### config.mk
export PLATFORM = asap7
export DESIGN_NAME = sha512_msg_pad
export DESIGN_NICKNAME = d
export VERILOG_FILES = /design/src/rtl/sha512_msg_pad.sv
export SDC_FILE = /design/constraint.sdc
export NUM_CORES = 2
export LEC_CHECK = 0
export BUFFER_PORTS_ARGS = -buffer_cell BUFx2_ASAP7_75t_R
export CAP_MARGIN = 20
export CORE_MARGIN = 1
export CORE_UTILIZATION = 56
export CORNER = BC
export CTS_BUF_LIST = BUFx8_ASAP7_75t_R BUFx16f_ASAP7_75t_R
export DETAILED_ROUTE_END_ITERATION = 8
export PLACE_DENSITY = 0.82
export SLEW_MARGIN = 20
export SYNTH_ARGS = -nofsm -noshare
export SYNTH_HDL_FRONTEND = slang
export SYNTH_SLANG_ARGS = --single-unit
### constraint.sdc
# times in ps, capacitances in fF
create_clock -name clk -period 370 [get_ports clk]
set_input_delay 55.5 -clock clk [delete_from_list [all_inputs] [get_ports clk]]
set_output_delay 55.5 -clock clk [all_outputs]
set_load 5 [all_outputs]
### src/rtl/sha512_msg_pad.sv
// SHA-512 message padder: packs big-endian 64-bit message words into a
// 16-word block buffer. It appends the 0x80 marker, the zero fill and the
// 128-bit message bit length, and presents each 1024-bit block downstream.
// The one buffer is either loading/padding or presenting, never both.
module sha512_msg_pad (
    input  logic        clk,
    input  logic        rst_n,
    input  logic        in_valid,
    output logic        in_ready,
    input  logic [63:0] in_data,
    input  logic        in_last,
    input  logic [3:0]  in_nbytes,
    output logic        blk_valid,
    input  logic        blk_ready,
    output logic [0:63] blk_w [0:15],
    output logic        blk_last
);

    typedef enum logic [1:0] {
        ST_LOAD,
        ST_PAD,
        ST_OUT
    } state_t;

    localparam logic [63:0] PAD_MARK = 64'h8000_0000_0000_0000;

    state_t      r_state;
    logic [63:0] r_buf [0:15];
    logic [3:0]  r_idx;
    logic [63:0] r_cnt;        // message length in bytes, wraps mod 2^64
    logic        r_pad_done;   // 0x80 marker already placed
    logic        r_from_pad;   // current non-final block is followed by padding
    logic        r_blk_last;

    logic        w_accept;
    logic [3:0]  w_nb;
    logic [63:0] w_last_word;

    assign w_accept  = in_valid && (r_state == ST_LOAD);
    assign w_nb      = (in_nbytes > 4'd8) ? 4'd8 : in_nbytes;
    assign in_ready  = (r_state == ST_LOAD);
    assign blk_valid = (r_state == ST_OUT);
    assign blk_last  = r_blk_last;

    // Final word: keep the first n bytes, put the marker in byte n, zero the rest
    always_comb begin
        w_last_word = '0;
        for (int b = 0; b < 8; b++) begin
            if (4'(b) < w_nb) begin
                w_last_word[63-8*b -: 8] = in_data[63-8*b -: 8];
            end else if (4'(b) == w_nb) begin
                w_last_word[63-8*b -: 8] = 8'h80;
            end
        end
    end

    // Present the buffer directly as the block output
    always_comb begin
        for (int i = 0; i < 16; i++) begin
            blk_w[i] = r_buf[i];
        end
    end

    // Load / pad / present control and buffer updates
    always_ff @(posedge clk or negedge rst_n) begin
        if (!rst_n) begin
            r_state    <= ST_LOAD;
            r_idx      <= '0;
            r_cnt      <= '0;
            r_pad_done <= 1'b0;
            r_from_pad <= 1'b0;
            r_blk_last <= 1'b0;
            // NOTE: the buffer is reset too, because blk_w exposes it directly
            // and must read as zero out of reset with no stale message data.
            for (int i = 0; i < 16; i++) begin
                r_buf[i] <= '0;
            end
        end else begin
            case (r_state)
                ST_LOAD: begin
                    if (w_accept) begin
                        if (!in_last) begin
                            r_buf[r_idx] <= in_data;
                            r_cnt        <= r_cnt + 64'd8;
                            if (r_idx == 4'd15) begin
                                r_idx      <= '0;
                                r_from_pad <= 1'b0;
                                r_blk_last <= 1'b0;
                                r_state    <= ST_OUT;
                            end else begin
                                r_idx <= r_idx + 4'd1;
                            end
                        end else begin
                            r_buf[r_idx] <= w_last_word;
                            r_cnt        <= r_cnt + 64'(w_nb);
                            r_pad_done   <= (w_nb < 4'd8);
                            r_idx        <= r_idx + 4'd1;
                            if (r_idx == 4'd15) begin
                                // Buffer full: ship it, the length goes in a following block
                                r_from_pad <= 1'b1;
                                r_blk_last <= 1'b0;
                                r_state    <= ST_OUT;
                            end else begin
                                r_state <= ST_PAD;
                            end
                        end
                    end
                end
                ST_PAD: begin
                    if ((r_idx == 4'd14) && r_pad_done) begin
                        r_buf[14]  <= {61'b0, r_cnt[63:61]};
                        r_buf[15]  <= {r_cnt[60:0], 3'b0};
                        r_blk_last <= 1'b1;
                        r_state    <= ST_OUT;
                    end else begin
                        r_buf[r_idx] <= r_pad_done ? 64'd0 : PAD_MARK;
                        r_pad_done   <= 1'b1;
                        r_idx        <= r_idx + 4'd1;
                        if (r_idx == 4'd15) begin
                            r_from_pad <= 1'b1;
                            r_blk_last <= 1'b0;
                            r_state    <= ST_OUT;
                        end
                    end
                end
                ST_OUT: begin
                    if (blk_ready) begin
                        r_blk_last <= 1'b0;
                        if (r_blk_last) begin
                            r_state    <= ST_LOAD;
                            r_cnt      <= '0;
                            r_idx      <= '0;
                            r_pad_done <= 1'b0;
                        end else if (r_from_pad) begin
                            r_state <= ST_PAD;
                        end else begin
                            r_state <= ST_LOAD;
                        end
                    end
                end
                default: r_state <= ST_LOAD;
            endcase
        end
    end

endmodule
* Word-level counts from Yosys, hierarchy flattened
Cells that the tools add are included.
W data, S select, Z words.
** Cells by class
- Magnitude comparators :: 12
- Reduce and logical (&&, ||, !) cells :: 16
- Muxes and demuxes :: 66
- Add/subtract/negate cells :: 3
- Bitwise logic cells :: 1
- Equal/unequal tests :: 17
** Operators by type and width (count)
- $bwmux W1024 :: 3
- $mux W1024 :: 2
- $pmux W1024 S2 :: 1
- $mux W896 :: 1
- $mux W64 :: 6
- $demux W64 S4 :: 1
- $mux W128 :: 1
- $mux W8 :: 16
- $pmux W64 S2 :: 1
- $add A64 B4 Y64 :: 1
- $add A64 B4 Y64 const B :: 1
- $mux W4 :: 7
- $eq A3 B4 Y1 const A :: 4
- $lt A3 B4 Y1 const A :: 4
- $mux W1 :: 16
- $mux W2 :: 6
- $pmux W4 S3 :: 1
- $eq A2 B4 Y1 const A :: 2
- $eq A4 B4 Y1 const B :: 2
- $lt A1 B4 Y1 const A :: 2
- $lt A2 B4 Y1 const A :: 2
- $ne A2 B1 Y1 const B :: 4
- $reduce_and A4 Y1 :: 2
- $pmux W1 S3 :: 2
- 22 further kinds :: 27
** Word-level totals
- Register bits :: 1097
- Logic and storage cells :: 137
- Output and inout bits :: 1027

* Logic depth before layout (Yosys ltp)
- Word-level depth :: 9
- Mapped depth :: 10
- Depth with buffers taken out :: 7

* Worst setup path before layout
OpenSTA, ideal clock, no wires.
- Path kind :: register to register
- Start point :: register r_cnt[38]
- End point :: register r_cnt[57]
- Cell stages (with the launch flop) :: 8
- Setup slack :: 99.9 ps
- Arrival :: 255.5 ps
- Library setup time :: 14.6 ps
- Path through :: DFFASRHQNx1 OR4x1 OR4x1 OR5x1 OR4x1 OR5x1 XOR2x2 AND2x4
** On the way
- Cells in the longest elaborated chain, start to end :: 4
- Elaborated cells on any way between the ends :: 5
- Those cells by class :: add/sub (2); mux (3)
** RTL lines
- start, declared :: RTL line 30 : logic [63:0] r_cnt;
- start signal, assigned :: RTL line 84 : r_cnt <= r_cnt + 64'd8;
- start signal, assigned :: RTL line 95 : r_cnt <= r_cnt + 64'(w_nb);
- $add A64 B4 Y64 (on tied branches) :: RTL line 84, 95
- $mux W64 * :: RTL line 82 : if (!in_last) begin
- $mux W64 * :: RTL line 81 : if (w_accept) begin
- $pmux W64 S2 * :: RTL line 79 : case (r_state)
Every way passes the cells marked *; elsewhere a longest branch is shown, timed or not. The select of a mux whose other input is x is not followed.
A chain may end at the register's enable or synchronous reset.

* Worst setup path in the final report
- Start point :: register r_state[1]
- End point :: output blk_valid
** On the way
- Cells in the longest elaborated chain, start to end :: 1
** RTL lines
- start, declared :: RTL line 27 : state_t r_state;
- start signal, assigned :: RTL line 67 : r_state <= ST_LOAD;
- start signal, assigned :: RTL line 89 : r_state <= ST_OUT;
- start signal, assigned :: RTL line 102 : r_state <= ST_OUT;
- $eq A2 B2 Y1 :: RTL line 42 : assign blk_valid = (r_state == ST_OUT);
- end, declared :: RTL line 13 : output logic blk_valid,
Every way passes these cells.

==> impl_results.md <==
- Status: complete, no violations
- Req. time, crit path: 315 ps
- Worst vdd ir: 10.2 mV
- Setup TNS: 0 ps
- GRT overflow: 0
- CTS tree: built
- Post-CTS Resized: 0
- Crit-path cells: INVx1 > NAND2x1 > INVx1 > BUFx3 > BUFx2
- Global-route wire length before repair: 32.0 mm
- Compound-Gate Fraction of Synth Area: 15.3%
- Sequential Area: 416 sq um
- Gate Count Post-Synth: 5046
- Share of total power in sequential cells: 35.3%
- # clock sinks: 1097
- # setup viols final: 0
- Yosys cell types: 38
- Design Area, Final: 878 sq um
- Unrepaired setup endpoints after global routing: no
- XOR/XNOR Fraction of Synth Area: 0.576%
- Initial Util: 56.6%
- Startpoint Class: flop
- Netlist Area Pre-Place: 724 sq um
- Vias/cell: 7.38
- Worst slew margin: 40.2%
- Adder-cell share of the synthesized area: 0%
- Internal Power: 12900 uW
- CP Max Fanout: 11
- Clk pwr share: 13.0%
- Crit end category: primary output
- Register area share after synthesis: 57.4%
- M4 WL: 4.81 mm
- Simple-gate share of the synthesized area: 16.3%
- P_leak: 0.390 uW
- Main combinational cell family by area after synthesis: simple AND/OR/NAND/NOR gates
- Routability cong.: 0.631
- Via Count: 55.7k
- Avg WL per Cell: 3.01 microns
- Routed wire length: 22.7 mm
- Vias in the first global route: 48.5k
- Final worst path period share: 95.9%
- Most used cell, CP: INVx1
- Initial drt markers: 1975
- Diode count: 0
- # DRC: 0
- Clock Path Buffers: 3
- Crit-path leading delay family: buffers and inverters
- Slew Limit Fails: 0
- Final hold violation count: 0
- P&R area growth vs syn: 21.3%
- Port bufs: 1099
- DP HPWL: 16.9 mm
- Post-route ant nets: 0
- Clk_skew: 13.1 ps
- Post-CTS Setup Bufs: 0
- Worst Hold Slack: 7.26 ps
- DR pass1 iterations: 5
- Sw Share: 45.7%
- Pre-CTS WS: 60.1 ps
- Min-Delay Path Class: input port to flop
- Area occupied by multi-input gates: 235 sq um
- Area post-placement: 851 sq um
- Fin worst setup slack: 15.3 ps
- Largest net degree at the start of global routing: 106
- M2 Wirelength: 6.10 mm
- Util after Layout: 68.6%
- Fmax: 2820 MHz
- Fillers: 6255
- M3 WL: 10.8 mm
- Nets: 7244
- Most frequent cells in the layout: 1159 x BUFx2, 1097 x DFFASRHQNx1, 1097 x TIEHIx1, 1085 x INVx1, 918 x NOR2x1
- Comb pwr share: 51.7%
- CTS buffer count: 54
- CTS root buffer: BUFx8
- Commonest non-fill, non-tap cell in the layout: BUFx2
- Die ar.: 0.00144 sq mm
- FF+latch count, synth: 1097
- Worst-skew pair later-pin latency: 87 ps
- H-tree Lvls: 2
- Worst Path Buf+Inv: 4
- Num ports: 1100
- Max Cap Viol: 0
- Worst EP arrival: 299 ps
- Die W: 38.0 microns
- Worst-margin pin slew: 191 ps
- Switching pwr: 10900 uW
- Synth warn: 1
- Critical-path top delay cell: DFFASRHQNx1
- Share of cells above drive strength 1: 24.8%
- Synth Area per Inst: 0.143 sq um
- Clk slew on worst S/H paths: 16 ps
- DIE HEIGHT: 38.0 microns
- GRT Util Overall: 18.3%
- Row count: 132
- Time the worst path needs with I/O delays and setup: 355 ps
- Kind of critical path: flop to primary output
- CP peak stage delay: 69 ps
- PwrDens: 27100 mW/mm^2
- Core Area: 0.00128 sq mm
## metrics by stage
stage | instances | total power [uW]
3_5_place_dp | 7384 | 20600
2_1_floorplan | 6142 | 17100
5_1_grt | 7546 | 24300
4_1_cts | 7544 | 23700
3_3_place_gp | 7384 | 20500
6_report | 7546 | 23800
## cell type report
cell class                 count  area share [%]
tap                          331            1.10
sequential                  1097            47.4
tie                         1097            5.46
inverter                    1083            5.40
timing repair buffer        1306            11.5
clock inverter                38           0.425
multi-input combinational   2532            26.7
clock buffer                  62            2.07
## repair_timing
item                                    4_1_cts  5_1_grt
hold buffers                                 60        1
hold endpoints to repair                     80        5
endpoints found under the setup margin        0        0
## cell usage after synthesis
library cell / number / share of area, %
DFFASRHQNx1: 1097 / 57
INVx1: 1082 / 6.5
NOR2x1: 918 / 11
AO21x1: 887 / 11
BUFx2: 225 / 2.3
AND2x2: 130 / 1.6
AO21x2: 109 / 1.5
AND3x1: 85 / 1.0
OA21x2: 79 / 1.1
BUFx3: 76 / 0.92
OR3x1: 50 / 0.60
OR4x1: 45 / 0.63
AO221x1: 43 / 0.87
NAND2x1: 38 / 0.46
OR5x1: 25 / 0.40
OAI21x1: 23 / 0.37
XOR2x2: 23 / 0.51
BUFx6f: 21 / 0.42
OR2x2: 21 / 0.25
AOI21x1: 11 / 0.18
BUFx4f: 11 / 0.18
AND4x1: 7 / 0.099
AO32x1: 6 / 0.097
AOI211x1: 6 / 0.15
AOI22x1: 6 / 0.12
AND5x1: 3 / 0.048
OA211x2: 3 / 0.048
XNOR2x2: 3 / 0.066
AND2x4: 2 / 0.040
AND3x2: 2 / 0.028
OA31x2: 2 / 0.060
AO211x2: 1 / 0.032
AO33x2: 1 / 0.020
INVx2: 1 / 0.0081
NAND3x2: 1 / 0.040
NOR2x2: 1 / 0.020
OAI22x1: 1 / 0.020
TIEHIx1: 1 / 0.0060
## kinds of logic (layout without fill, tap and decap cells)
logic type	Yosys count	in the layout
and+or+nand+nor	1328	1328
DFF	1097	1097
xor gates and xnor gates	26	26
other	1	1097
AOI/OAI and AO/OA	1178	1178
buffers and inverters	1416	2489
## worst paths after layout
| check | start | endpoint | slack [ps] | cells past startpoint |
|---|---|---|---|---|
| worst max-delay path | r_state[1] | blk_valid | 15 | 5 |
| worst min-delay path | in_data[6] | blk_w[774] | 7 | 3 |
| worst max register to register | r_state[1] | blk_w[30] | 42 | 6 |
| worst min register to register | blk_w[64] | blk_w[64] | 40 | 1 |
| max in group asynchronous | rst_n | blk_w[396] | 179 | 7 |
| min in group asynchronous | rst_n | blk_w[825] | 15 | 4 |
## layer usage
layer | GRT usage (%) | share of wire, %
M7 | 0.0577 | 0.035
M3 | 36.7 | 48
M5 | 4.21 | 4.3
M6 | 0.00856 | 0.075
M2 | 40.6 | 27
M4 | 9.24 | 21
## registers in the layout (all words and copies together) (netlist names)
register and count:
blk_w 1024, r_cnt 64, r_idx 4, r_state 2
blk_last 1, r_from_pad 1, r_pad_done 1
## power groups by stage
stage               logic [uW]  clock network, uW  registers (uW)
floorplan                 8920                  0            8180
global placement         12100                  0            8430
detailed placement       12200                  0            8450
CTS                      12200               3060            8370
global route             12700               3180            8470
finish                   12300               3090            8400
## worst min-delay path: cells and delay by family
| family | cells | cell delay (ps) |
|---|---|---|
| AND/OR/NAND/NOR | 1 | 18 |
| buffers and inverters | 1 | 11 |
| AO/OA/AOI/OAI | 1 | 18 |
No activity file was read; power rests on OpenSTA's default activity.
